$ cat src/rtl/adc_envelope_detector_if.sv
// Streaming bus between the ADC front end and the envelope detector.
// With ADC_ENV_CLIP_DETECT_EN defined the bus also carries the rail-hit flag clip_o.
`default_nettype none

interface adc_envelope_detector_if #(
  parameter int DATA_WIDTH = 12
);
  logic                  in_valid_i;
  logic [DATA_WIDTH-1:0] in_data_i;
  logic                  mode_i;
  logic                  env_clr_i;
  logic                  out_valid_o;
  logic [DATA_WIDTH-2:0] mag_out_o;
  logic [DATA_WIDTH-2:0] env_out_o;
`ifdef ADC_ENV_CLIP_DETECT_EN
  logic                  clip_o;
`endif

  modport master (
    output in_valid_i, in_data_i, mode_i, env_clr_i,
`ifdef ADC_ENV_CLIP_DETECT_EN
    input  clip_o,
`endif
    input  out_valid_o, mag_out_o, env_out_o
  );

  modport slave (
    input  in_valid_i, in_data_i, mode_i, env_clr_i,
`ifdef ADC_ENV_CLIP_DETECT_EN
    output clip_o,
`endif
    output out_valid_o, mag_out_o, env_out_o
  );
endinterface

`default_nettype wire

$ cat src/rtl/adc_envelope_detector.sv
// Two-stage ADC rectifier (half/full wave) with peak envelope: instant attack, hold, exponential decay.
// Optional rail-hit flag on the bus when ADC_ENV_CLIP_DETECT_EN is defined.
`default_nettype none

module adc_envelope_detector #(
  parameter int DATA_WIDTH   = 12,
  parameter int DECAY_SHIFT  = 4,
  parameter int HOLD_SAMPLES = 2,
  parameter int HOLD_BITS    = 8
) (
  input wire logic               clk,
  input wire logic               rst,
  adc_envelope_detector_if.slave bus
);
  localparam int MW = DATA_WIDTH - 1;
  localparam logic [DATA_WIDTH:0] C_MID     = {2'b01, {(DATA_WIDTH-1){1'b0}}};
  localparam logic [MW-1:0]       C_MAG_MAX = '1;
  localparam logic [MW-1:0]       C_ONE     = {{(MW-1){1'b0}}, 1'b1};
  localparam logic [HOLD_BITS-1:0] C_HOLD   = HOLD_BITS'(HOLD_SAMPLES);
  localparam logic [HOLD_BITS-1:0] C_HOLD_DEC = HOLD_BITS'(1);

  logic signed [DATA_WIDTH:0] diff_w;
  logic [DATA_WIDTH:0]        abs_w;
  logic [MW-1:0]              mag_w;

  logic                 s1_valid_q;
  logic [MW-1:0]        s1_mag_q;
  logic                 out_valid_q;
  logic [MW-1:0]        mag_q;
  logic [MW-1:0]        env_q, env_d;
  logic [HOLD_BITS-1:0] hold_q, hold_d;
  logic [MW-1:0]        step_w;

  // Offset-binary to signed, rectify, then clip the single full-scale negative code.
  always_comb begin
    diff_w = $signed({1'b0, bus.in_data_i} - C_MID);
    abs_w  = '0;
    if (diff_w[DATA_WIDTH]) begin
      if (bus.mode_i) abs_w = -diff_w;
    end else begin
      abs_w = diff_w;
    end
    mag_w = (abs_w > {2'b00, C_MAG_MAX}) ? C_MAG_MAX : abs_w[MW-1:0];
  end

  always_ff @(posedge clk) begin
    if (rst || bus.env_clr_i) begin
      s1_valid_q <= 1'b0;
      s1_mag_q   <= '0;
    end else begin
      s1_valid_q <= bus.in_valid_i;
      if (bus.in_valid_i) s1_mag_q <= mag_w;
    end
  end

  always_comb begin
    env_d  = env_q;
    hold_d = hold_q;
    step_w = env_q >> DECAY_SHIFT;
    if (step_w == '0) step_w = C_ONE;
    if (s1_valid_q) begin
      if (s1_mag_q >= env_q) begin
        env_d  = s1_mag_q;
        hold_d = C_HOLD;
      end else if (hold_q != '0) begin
        hold_d = hold_q - C_HOLD_DEC;
      end else begin
        env_d = (env_q >= step_w) ? env_q - step_w : '0;
      end
    end
  end

  always_ff @(posedge clk) begin
    if (rst) begin
      out_valid_q <= 1'b0;
      mag_q       <= '0;
      env_q       <= '0;
      hold_q      <= '0;
    end else if (bus.env_clr_i) begin
      out_valid_q <= 1'b0;
      env_q       <= '0;
      hold_q      <= '0;
    end else begin
      out_valid_q <= s1_valid_q;
      env_q       <= env_d;
      hold_q      <= hold_d;
      if (s1_valid_q) mag_q <= s1_mag_q;
    end
  end

  assign bus.out_valid_o = out_valid_q;
  assign bus.mag_out_o   = mag_q;
  assign bus.env_out_o   = env_q;

`ifdef ADC_ENV_CLIP_DETECT_EN
  logic s1_clip_q;
  logic clip_q;

  always_ff @(posedge clk) begin
    if (rst || bus.env_clr_i) begin
      s1_clip_q <= 1'b0;
      clip_q    <= 1'b0;
    end else begin
      if (bus.in_valid_i) s1_clip_q <= (bus.in_data_i == '0) || (bus.in_data_i == '1);
      clip_q <= s1_valid_q & s1_clip_q;
    end
  end

  assign bus.clip_o = clip_q;
`endif
endmodule

`default_nettype wire

$ cat src/flat_wrapper.sv
// flat-port wrapper written by rule: the top's interface ports become plain ports
module adc_envelope_detector_flat 
#(
  parameter int DATA_WIDTH   = 12,
  parameter int DECAY_SHIFT  = 4,
  parameter int HOLD_SAMPLES = 2,
  parameter int HOLD_BITS    = 8
)
  (clk, rst, bus_in_valid_i, bus_in_data_i, bus_mode_i, bus_env_clr_i, bus_out_valid_o, bus_mag_out_o, bus_env_out_o);
  adc_envelope_detector_if #(.DATA_WIDTH(DATA_WIDTH)) bus_i ();
  input wire logic clk;
  input wire logic rst;
  input wire logic [$bits(bus_i.in_valid_i)-1:0] bus_in_valid_i;
  input wire logic [$bits(bus_i.in_data_i)-1:0] bus_in_data_i;
  input wire logic [$bits(bus_i.mode_i)-1:0] bus_mode_i;
  input wire logic [$bits(bus_i.env_clr_i)-1:0] bus_env_clr_i;
  output wire logic [$bits(bus_i.out_valid_o)-1:0] bus_out_valid_o;
  output wire logic [$bits(bus_i.mag_out_o)-1:0] bus_mag_out_o;
  output wire logic [$bits(bus_i.env_out_o)-1:0] bus_env_out_o;
  assign bus_i.in_valid_i = bus_in_valid_i;
  assign bus_i.in_data_i = bus_in_data_i;
  assign bus_i.mode_i = bus_mode_i;
  assign bus_i.env_clr_i = bus_env_clr_i;
  assign bus_out_valid_o = bus_i.out_valid_o;
  assign bus_mag_out_o = bus_i.mag_out_o;
  assign bus_env_out_o = bus_i.env_out_o;
  adc_envelope_detector #(.DATA_WIDTH(DATA_WIDTH), .DECAY_SHIFT(DECAY_SHIFT), .HOLD_SAMPLES(HOLD_SAMPLES), .HOLD_BITS(HOLD_BITS)) u_core (.clk(clk), .rst(rst), .bus(bus_i));
endmodule
$ cat config.mk
export PLATFORM = asap7
export DESIGN_NAME = adc_envelope_detector_flat
export DESIGN_NICKNAME = d
export VERILOG_FILES = /design/src/rtl/adc_envelope_detector_if.sv /design/src/rtl/adc_envelope_detector.sv /design/src/flat_wrapper.sv
export SDC_FILE = /design/constraint.sdc
export NUM_CORES = 1
export LEC_CHECK = 0
export BUFFER_PORTS_ARGS = -buffer_cell BUFx2_ASAP7_75t_R
export CORE_MARGIN = 1
export CORE_UTILIZATION = 40
export CORNER = WC
export CTS_CLUSTER_SIZE = 8
export DETAILED_ROUTE_END_ITERATION = 6
export PLACE_DENSITY = 0.61
export REMOVE_ABC_BUFFERS = 1
export SETUP_SLACK_MARGIN = 30.0
export SLEW_MARGIN = 20
export SYNTH_ARGS = -nofsm -noshare
export SYNTH_HDL_FRONTEND = slang
export SYNTH_SLANG_ARGS = --single-unit
export TNS_END_PERCENT = 30
$ cat constraint.sdc
# times in ps, capacitances in fF
create_clock -name clk -period 1371 [get_ports clk]
set_input_delay 68.55 -clock clk [delete_from_list [all_inputs] [get_ports clk]]
set_output_delay 68.55 -clock clk [all_outputs]
set_load 0.5 [all_outputs]
==> results.md, run 1 <==
- Yosys top cell by area: DFFHQNx1
- Starting DRC count in detailed routing: 93
- Number of remaining DRC errors: 0
- Final ANT Viol Nets: 0
- Detailed Routing Iterations Pass 1: 4
- H-tree Lvls: 2
- Post-Route Skew: 6.93 ps
- CTS clock-pin slew for the worst setup and hold paths: 41 ps
- Main combinational cell family by area after synthesis: compound AO/OA/AOI/OAI gates
- Die height: 12.8 µm
- Port Buffers: 39
- Final RePlAce weighted congestion: 0.565
- Reg-to-reg endpoint: u_core.bus.env_out_o[8]
- Vias in the first global route: 3090
- Period Utilization, post-route: 44.4%
- Least-Margin Pin Slew: 171 ps
- Clock latency on the worst-skew pair: 85 ps
- Die footprint: 163 µm²
- Vias/cell: 7.18
- Design area: 48.4 µm²
- # IOs: 40
- Clk root buf: BUFx4
- Worst r2r path cells: 7
- Post-CTS Setup Bufs: 0
- Post-synthesis average cell area: 0.121 µm²
- Worst Hold End: u_core.bus.env_out_o[5]
- TritonCTS Buffers: 5
- Worst Setup Path Type: reg -> reg
- Share of cells above drive strength 1: 42.6%
- Fin nets: 407
- Top cells by count, synth: 45 x INVx1, 43 x DFFHQNx1, 39 x OA211x2
- Total track usage: 7.04%
- CTS tree: built
- Hold path depth: 3
- Initial core utilization: 41.0%
- Crit. End Element: flip-flop
- # diodes: 0
- Final Setup Violations: 0
- WL final: 936 µm
- Final Hold Vio Count: 0
- Post-synthesis instance total: 385
- CTS Sinks: 43
- RSZ-0062 raised after global routing: false
- Post-synthesis adder-cell area fraction: 1.85%
- WL M2: 399 µm
- FF-to-FF setup slack: 762 ps
- Power per cell area: 1320 mW/mm²
- Simple-Gate Fraction of Synth Area: 20.3%
- Wire length on M4: 58 µm
- Async SR Flop Fraction: 0%
- Num rows: 39
- Max-cap viol count: 0
- Cell with the most instances after synthesis: INVx1
- Layout area overhead: 4.30%
- Worst vdd ir: 0.688 mV
- Worst EP arrival: 680 ps
- Fmax: 1640 MHz
- Hold-fix buffers, CTS: 0
- Die width: 12.8 µm
- Worst Path Required: 1443 ps
- Xor-xnor portion of the synthesized cell area: 3.80%
- Compound-cell area share of the yosys netlist: 32.7%
- Worst hold start: rst
- Worst-path maximum fanout: 20
- CTS max path bufs: 2
- Min cycle time layout: 609 ps
- Worst hold slack: 31.2 ps
- Slew Limit Headroom: 46.5%
- M3 routed WL: 458 µm
- Fin. max-slew vios: 0
- Main area contributors after synthesis: DFFHQNx1 27%, OA211x2 9.8%, NAND2x1 4.9%
- Pleak: 0.645 µW
- HPWL after detailed placement: 718 µm
- Dpl cell area: 47.5 µm²
- Yosys warnings: 1
- Worst r2r src: u_core.bus.env_out_o[8]
- Wire length per cell: 2.00 µm
- Total number of vias: 3360
- Worst Setup Start Kind: flip-flop
- Most used DFF post-synth: DFFHQNx1
- GR Overflow Total: 0
- Hold crit path type: in -> reg
- Post-synth cell types: 39
- Core ar.: 113 µm²
- Largest net degree at the start of global routing: 33
- Part of the Yosys area used for sequential elements: 27.0%
- Top-area cell type share of the netlist area: 27.0%
- First-pass GRT wire length: 1500 µm
- #FFs+latches synth: 43
- Synthesized cell area: 46.4 µm²
- Outcome: finished clean
- Post-cts sizing count: 0
- Setup TNS: 0 ps
stage by stage:
stage	std cells	total power [µW]	setup WS (ps)	utilization, %
finish	468	64.1	762	42.8
global route	468	66.1	743	42.8
CTS	468	64.5	765	42.8
detailed placement	460	46.9	766	42.0
global placement	460	46.8	778	42.0
floorplan	341	43.5	814	-
registers in the layout (all words and copies together) (netlist names):
signal,cells
u_core.bus.env_out_o,11
u_core.bus.mag_out_o,11
u_core.s1_mag_q,11
u_core.hold_q,8
u_core.bus.out_valid_o,1
u_core.s1_valid_q,1
kinds of logic (layout without fill, tap and decap cells):
family	Yosys count	in the layout
buf+inv	97	102
fa+ha+maj	6	6
compound gates	127	127
xor+xnor	11	11
flops	43	43
simple gates	101	101
layout make-up:
cell class                 count  area, µm²
inverter                      53       2.49
clock inverter                 2      0.175
multi-input combinational    245       27.3
sequential                    43       12.5
clock buffer                   6      0.714
tap                           78       2.27
timing repair buffer          41       2.99
fill                         585       64.7
how the worst max path moves through the flow:
stage / startpoint / cells past startpoint / to / slack [ps]
after floorplan: u_core.bus.env_out_o[8] / 7 / u_core.bus.env_out_o[7] / 814
after global placement: u_core.bus.env_out_o[8] / 7 / u_core.bus.env_out_o[8] / 778
after detailed placement: u_core.bus.env_out_o[8] / 7 / u_core.bus.env_out_o[8] / 766
after CTS: u_core.bus.env_out_o[8] / 7 / u_core.bus.env_out_o[9] / 765
after global routing: u_core.bus.env_out_o[8] / 7 / u_core.bus.env_out_o[9] / 743
final: u_core.bus.env_out_o[8] / 7 / u_core.bus.env_out_o[8] / 762
routing by layer:
layer | part of all wire, % | track usage [%] | vias to the layer above
M1 | - | - | 1342
M2 | 43 | 16.8 | 1840
M3 | 49 | 14.1 | 153
M4 | 6.2 | 1.72 | 25
M5 | 2.0 | 1.61 | 0
M6 | 0 | 0 | 0
M7 | 0 | 0 | -
power breakdown:
group / leakage (µW) / internal (µW) / total [µW] / switching, µW
Clock: 0.0153 / 8.19 / 18.5 / 10.3
Sequential: 0.111 / 30.0 / 31.2 / 1.01
Combinational: 0.519 / 6.61 / 14.4 / 7.31
critical path, stage by stage (launching register included):
cell and delay [ps]:
DFFHQNx1 137, AND2x2 65, AO21x1 37, AO22x1 47, AOI211x1 87, OR2x2 115
AND5x1 78, OR4x1 26
cell usage in the layout, fill, tap and decap left out, drive strengths merged, types with 8 or more instances in the layout:
cell | synthesis | final
AND2 | 17 | 17
XNOR2 | 9 | 9
OR4 | 8 | 8
AO221 | 11 | 11
DFFHQN | 43 | 43
BUF | 44 | 47
OA211 | 39 | 39
AND3 | 8 | 8
OA21 | 22 | 22
NOR2 | 15 | 15
AO21 | 15 | 15
NAND2 | 28 | 28
OAI21 | 13 | 13
INV | 53 | 55
No activity file was read; power rests on OpenSTA's default activity.
==> run 2: changes to the inputs <==
==> constraint.sdc (replaced) <==
# times in ps, capacitances in fF
create_clock -name clk -period 620 [get_ports clk]
set_input_delay 31 -clock clk [delete_from_list [all_inputs] [get_ports clk]]
set_output_delay 31 -clock clk [all_outputs]
set_load 0.5 [all_outputs]
==> run 2 against run 1 <==
Critical path depth is 1 higher. First-iteration DRC count decreased by 32%. Hold slack lost 19 ps. Global-route usage up 0.32 points. Cell count grew 2.4%. Count of clock-buffer cells in the layout is 2 higher. Sequential power grew 120%. Combinational power up 130%. Register-to-register slack got worse by 690 ps. Sequential share of layout area fell by 0.60 points. Wire length up 5.0%. Via count is 3.1% higher.
==> results.md, run 2 (synthesized netlist as in run 1, its figures left out) <==
- Outcome: finished clean
- Fin worst setup slack: 67.6 ps (-695 ps)
- Num rows: 39 (unchanged)
- Number of remaining DRC errors: 0 (unchanged)
- Post-Route Skew: 5.34 ps (-1.58 ps)
- Commonest non-fill, non-tap cell in the layout: BUFx2
- Most frequent cells in the layout: 52 x BUFx2, 45 x INVx1, 43 x DFFHQNx1
- Delay-heaviest family, CP: simple AND/OR/NAND/NOR gates
- CP Capture Point: u_core.bus.env_out_o[9]
- CTS max path bufs: 2 (unchanged)
- Min cycle time layout: 552 ps (-56.1 ps)
- Vias/cell: 7.23 (+0.76%)
- Power per cell area: 3100 mW/mm² (+130%)
- CTS clock-pin slew for the worst setup and hold paths: 40 ps (about the same)
- Worst vdd ir: 1.11 mV (+61%)
- Crit. End Element: flip-flop
- Slowest Stage Delay on Critical Path: 124 ps (-13 ps)
- Worst r2r path cells: 8 (+1)
- Worst hold slack: 12.3 ps (-18.9 ps)
- Worst r2r src: u_core.bus.env_out_o[6]
- Initial core utilization: 41.0% (unchanged)
- Final ANT Viol Nets: 0 (unchanged)
- Layout area overhead: 6.78%
- Pleak: 0.669 µW (+3.7%)
- Final Setup Violations: 0 (unchanged)
- Worst-path cell chain: BUFx2, XNOR2x2, NAND2x1, NOR3x1, OR4x1, AO22x1, OA211x2, OR4x1
- Total number of vias: 3465 (+3.1%)
- Reg-to-reg endpoint: u_core.bus.env_out_o[9]
- Total track usage: 7.36% (+0.32 points)
- RSZ-0062 raised after global routing: false
- Core ar.: 113 µm² (unchanged)
- HPWL after detailed placement: 765 µm (+6.5%)
- Worst Setup Path Type: reg -> reg
- Fin. max-slew vios: 0 (unchanged)
- WL final: 983 µm (+5.0%)
- Die footprint: 163 µm² (unchanged)
- Detailed Routing Iterations Pass 1: 4 (unchanged)
- CTS Sinks: 43 (unchanged)
- Max-cap viol count: 0 (unchanged)
- Slowest-stage cell, CP: DFFHQNx1
- Seq. cell area: 12.5 µm² (unchanged)
- Final Hold Vio Count: 0 (unchanged)
- Pre-CTS setup slack: 77.7 ps (-688 ps)
- Fin nets: 418 (+2.7%)
- Filler Cell Count: 589 (+0.68%)
- CTS tree: built
- Most used cell along the critical path: OR4x1
- TritonCTS Buffers: 5 (unchanged)
- Levels on crit path: 8 (+1)
- Origin of the worst setup path: u_core.bus.env_out_o[6]
- Clk root buf: BUFx4
- Worst Path Buf+Inv: 1 (+1)
- Period Utilization, post-route: 89.1% (+45 points)
- Hold crit path type: in -> reg
- Worst EP arrival: 633 ps (-47 ps)
- Least-Margin Pin Slew: 219 ps (+47.9 ps)
- Clock latency on the worst-skew pair: 84 ps (about the same)
- # IOs: 40 (unchanged)
- Slew Limit Headroom: 31.6% (-15 points)
- First-pass GRT wire length: 1560 µm (+4.3%)
- FF-to-FF setup slack: 68 ps (-695 ps)
- Starting DRC count in detailed routing: 63 (-32%)
- Share of cells above drive strength 1: 44.1% (+1.6 points)
- GR Overflow Total: 0 (unchanged)
- Die width: 12.8 µm (unchanged)
- Setup TNS: 0 ps (unchanged)
- Vias in the first global route: 3223 (+4.3%)
- Worst Path Required: 701 ps (-742 ps)
- Worst-path maximum fanout: 6 (-70%)
- Footprint of the multi-input gates: 27.3 µm² (unchanged)
- H-tree Lvls: 2 (unchanged)
- Worst Setup Start Kind: flip-flop
- # diodes: 0 (unchanged)
- Largest net degree at the start of global routing: 23 (-30%)
- Fmax: 1810 MHz (+10%)
- Final RePlAce weighted congestion: 0.582 (+3.0%)
- Post-cts sizing count: 0 (unchanged)
- Die height: 12.8 µm (unchanged)
- Port Buffers: 39 (unchanged)
- Wire length per cell: 2.05 µm (+2.6%)
-- run 2: worst min-delay path by stage --
stage	from	end	cells after the start
floorplan	bus_in_valid_i	u_core.s1_valid_q	1
global placement	rst	u_core.bus.env_out_o[6]	3
detailed placement	rst	u_core.bus.env_out_o[5]	3
CTS	bus_in_valid_i	u_core.s1_valid_q	2
global route	bus_in_valid_i	u_core.s1_valid_q	2
finish	bus_in_valid_i	u_core.s1_valid_q	2
-- run 2: final cells by class --
type | count | area share (%)
inverters | 53 | 5.03
repair buffers | 52 | 7.67
clock buffers | 8 | 2.47
well taps | 78 | 4.59
flip-flops and latches | 43 | 25.3
multi-input cells | 245 | 55.0
-- run 2: routing by layer --
metal	track usage [%]	part of all wire [%]	routed length [µm]	vias to the layer above
M1	-	-	-	1364
M2	16.6	40	396	1876
M3	15.1	49	484	192
M4	1.94	7.2	71	33
M5	2.18	3.2	31	0
M6	0	0	0	0
M7	0	0	0	-
-- run 2: stage by stage --
step | instances | area [µm²] | total power [µW] | util, %
6_report | 479 | 49.6 | 154 | 43.8
3_3_place_gp | 468 | 48.1 | 103 | 42.5
3_5_place_dp | 468 | 48.1 | 103 | 42.5
4_1_cts | 479 | 49.6 | 154 | 43.8
2_1_floorplan | 341 | 42.3 | 95.5 | -
5_1_grt | 479 | 49.6 | 158 | 43.8
-- run 2: worst reg2reg max path, delay by kind of cell, from the launching register on --
family | cells | stage delay, ps
AND/OR/NAND/NOR | 4 | 182
XOR/XNOR | 1 | 65
buffers and inverters | 1 | 66
flip-flops | 1 | 124
AO/OA/AOI/OAI | 2 | 112
-- run 2: repair_timing --
action | 4_1_cts | 5_1_grt
hold buffers | 3 | 0
setup buffers | 0 | 0
endpoints found under the hold margin | 3 | 0
-- run 2: power breakdown --
group / total (µW) / switching, µW / internal (µW)
combinational: 32.5 / 16.8 / 15.1
sequential: 68.5 / 1.92 / 66.5
clock: 52.6 / 22.0 / 30.6
total: 154 / 40.8 / 112
==> run 3: changes to the inputs <==
--- a/config.mk
+++ b/config.mk
@@ -9,12 +9,12 @@
 export CORE_MARGIN = 1
 export CORE_UTILIZATION = 40
 export CORNER = WC
+export CTS_BUF_LIST = BUFx4_ASAP7_75t_R BUFx8_ASAP7_75t_R BUFx16f_ASAP7_75t_R
 export CTS_CLUSTER_SIZE = 8
 export DETAILED_ROUTE_END_ITERATION = 6
 export PLACE_DENSITY = 0.61
 export REMOVE_ABC_BUFFERS = 1
 export SETUP_SLACK_MARGIN = 30.0
-export SLEW_MARGIN = 20
 export SYNTH_ARGS = -nofsm -noshare
 export SYNTH_HDL_FRONTEND = slang
 export SYNTH_SLANG_ARGS = --single-unit
==> run 3 against run 2 <==
Die area is the same. Cell count did not move. Non-clock buffer count is the same. First-iteration DRC count grew 11%. Sequential share of layout area increased by 0.12 points. Count of clock-buffer cells in the layout is 1 lower. Clock skew up 1.5 ps. Setup slack improved by 1.1 ps. Hold slack improved by 0.32 ps. Sequential power barely moved. Total power decreased by 5.3%. Critical path depth did not move. Highest routed layer unchanged.
==> results.md, run 3 (synthesized netlist as in run 1, its figures left out) <==
- Commonest non-fill, non-tap cell in the layout: BUFx2
- Slowest Stage Delay on Critical Path: 126 ps (+2 ps)
- Detailed Routing Iterations Pass 1: 5 (+1)
- Placed insts: 468 (unchanged)
- # diodes: 0 (unchanged)
- Pleak: 0.663 µW (-0.85%)
- Layout area overhead: 6.28%
- Largest net degree at the start of global routing: 23 (unchanged)
- Setup TNS: 0 ps (unchanged)
- Filler Cell Count: 587 (-0.34%)
- Number of remaining DRC errors: 0 (unchanged)
- Power per cell area: 2950 mW/mm² (-4.9%)
- Vias/cell: 7.19 (-0.55%)
- Comb pwr share: 22.3% (+1.1 points)
- Worst-path cell chain: BUFx2, XNOR2x2, NAND2x1, NOR3x1, OR4x1, AO22x1, OA211x2, OR4x1
- Initial core utilization: 41.0% (unchanged)
- Clock latency on the worst-skew pair: 85 ps (about the same)
- Post-CTS Setup Bufs: 0 (unchanged)
- Outcome: finished clean
- Fin nets: 418 (unchanged)
- Max-cap viol count: 0 (unchanged)
- RSZ-0062 raised after global routing: false
- Most used cell along the critical path: OR4x1
- Post-Route Skew: 6.88 ps (+1.54 ps)
- Final ANT Viol Nets: 0 (unchanged)
- Seq. cell area: 12.5 µm² (unchanged)
- Most frequent cells in the layout: 51 x BUFx2, 45 x INVx1, 43 x DFFHQNx1
- Starting DRC count in detailed routing: 70 (+11%)
- H-tree Lvls: 2 (unchanged)
- Worst Path Buf+Inv: 1 (unchanged)
- Final Hold Vio Count: 0 (unchanged)
- Die width: 12.8 µm (unchanged)
- Slowest-stage cell, CP: DFFHQNx1
- Clk network pwr share: 30.6% (-3.7 points)
- HPWL after detailed placement: 765 µm (unchanged)
- Pint: 104 µW (-7.2%)
- Num rows: 39 (unchanged)
- Final RePlAce weighted congestion: 0.582 (unchanged)
- Hold-fix buffers, CTS: 3 (unchanged)
- Port Buffers: 39 (unchanged)
- Flop pwr share: 47.1% (+2.5 points)
- Sw frac: 28.0% (+1.4 points)
- TritonCTS Buffers: 5 (unchanged)
- Least-Margin Pin Slew: 221 ps (+1.67 ps)
- Period Utilization, post-route: 88.9% (-0.18 points)
- Post-cts sizing count: 0 (unchanged)
- Slew Limit Headroom: 31.0% (-0.52 points)
- Worst Setup Start Kind: flip-flop
- CTS clock-pin slew for the worst setup and hold paths: 41 ps (about the same)
- CTS Sinks: 43 (unchanged)
- Crit. End Element: flip-flop
- Total power: 145 µW (-5.3%)
- Wire length per cell: 2.05 µm (-0.31%)
- CTS tree: built
- Worst hold slack: 12.6 ps (+0.321 ps)
- # IOs: 40 (unchanged)
- Min cycle time layout: 551 ps (-1.11 ps)
- Hold crit path type: in -> reg
- WL final: 980 µm (-0.31%)
- Die height: 12.8 µm (unchanged)
- Worst Setup Path Type: reg -> reg
- CTS max path bufs: 2 (unchanged)
- Worst Path Required: 700 ps (about the same)
- GR Overflow Total: 0 (unchanged)
- First-pass GRT wire length: 1560 µm (-0.13%)
- Fin. max-slew vios: 0 (unchanged)
- Non-Filler Instances: 479 (unchanged)
- Total number of vias: 3446 (-0.55%)
- Vias in the first global route: 3222 (-0.031%)
- Worst vdd ir: 1.14 mV (+3.3%)
- Final Setup Violations: 0 (unchanged)
- Core ar.: 113 µm² (unchanged)
- Die footprint: 163 µm² (unchanged)
- Fmax: 1810 MHz (+0.20%)
- Share of cells above drive strength 1: 44.1% (unchanged)
- Worst-path maximum fanout: 6 (unchanged)
- Footprint of the multi-input gates: 27.3 µm² (unchanged)
- Clk root buf: BUFx4
- Total track usage: 7.34% (-0.026 points)
- Sw Pwr: 40.7 µW (-0.21%)
- Worst EP arrival: 631 ps (-2 ps)
- Delay-heaviest family, CP: simple AND/OR/NAND/NOR gates
## run 3: cell count changes in the layout (fill, tap and decap cells not counted)
cell,before,now
BUFx24,1,0
INVx2,7,8
BUFx4,5,6
BUFx2,52,51
BUFx10,1,0
BUFx16f,0,1
## run 3: worst reg2reg max path: stages (launching register included)
cell	delay, ps
DFFHQNx1	126
BUFx2	66
XNOR2x2	66
NAND2x1	29
NOR3x1	29
OR4x1	66
AO22x1	57
OA211x2	54
OR4x1	55
## run 3: power by group through the flow
stage	Clock, µW	Combinational [µW]	Sequential [µW]
after global routing	47.3	34.0	68.6
after CTS	45.2	32.4	68.5
after floorplan	0	24.4	71.1
after detailed placement	0	32.1	71.2
final	44.4	32.5	68.5
after global placement	0	31.9	71.2
## run 3: layer usage
metal	up-vias	part of all wire (%)	routed length, µm	global-route usage (%)
M5	0	2.8	27	2.01
M3	190	49	481	15.0
M6	0	0	0	0
M7	-	0	0	0
M4	31	7.8	76	1.99
M2	1861	40	395	16.6
M1	1364	-	-	-
## run 3: final cells by class
type	instances	share of cell area (%)
clock buffers	7	1.89
inverters	53	5.05
flip-flops and latches	43	25.4
multi-input cells	245	55.2
repair buffers	52	7.71
well taps	78	4.61
clock inverters	1	0.118
## run 3: per-stage QoR
stage / utilization [%] / setup slack [ps] / cell area [µm²]
2_1_floorplan: - / 63.1 / 42.3
3_3_place_gp: 42.5 / 72.6 / 48.1
3_5_place_dp: 42.5 / 77.7 / 48.1
4_1_cts: 43.6 / 72.4 / 49.4
5_1_grt: 43.6 / 56.3 / 49.4
6_report: 43.6 / 68.7 / 49.4
## run 3: worst paths after layout
check / startpoint / to / slack (ps) / cells past startpoint
setup / recovery: u_core.bus.env_out_o[6] / u_core.bus.env_out_o[9] / 69 / 8
hold / removal: bus_in_valid_i / u_core.s1_valid_q / 13 / 2
setup reg to reg: u_core.bus.env_out_o[6] / u_core.bus.env_out_o[9] / 69 / 8
hold reg to reg: u_core.hold_q[2] / u_core.hold_q[2] / 111 / 2
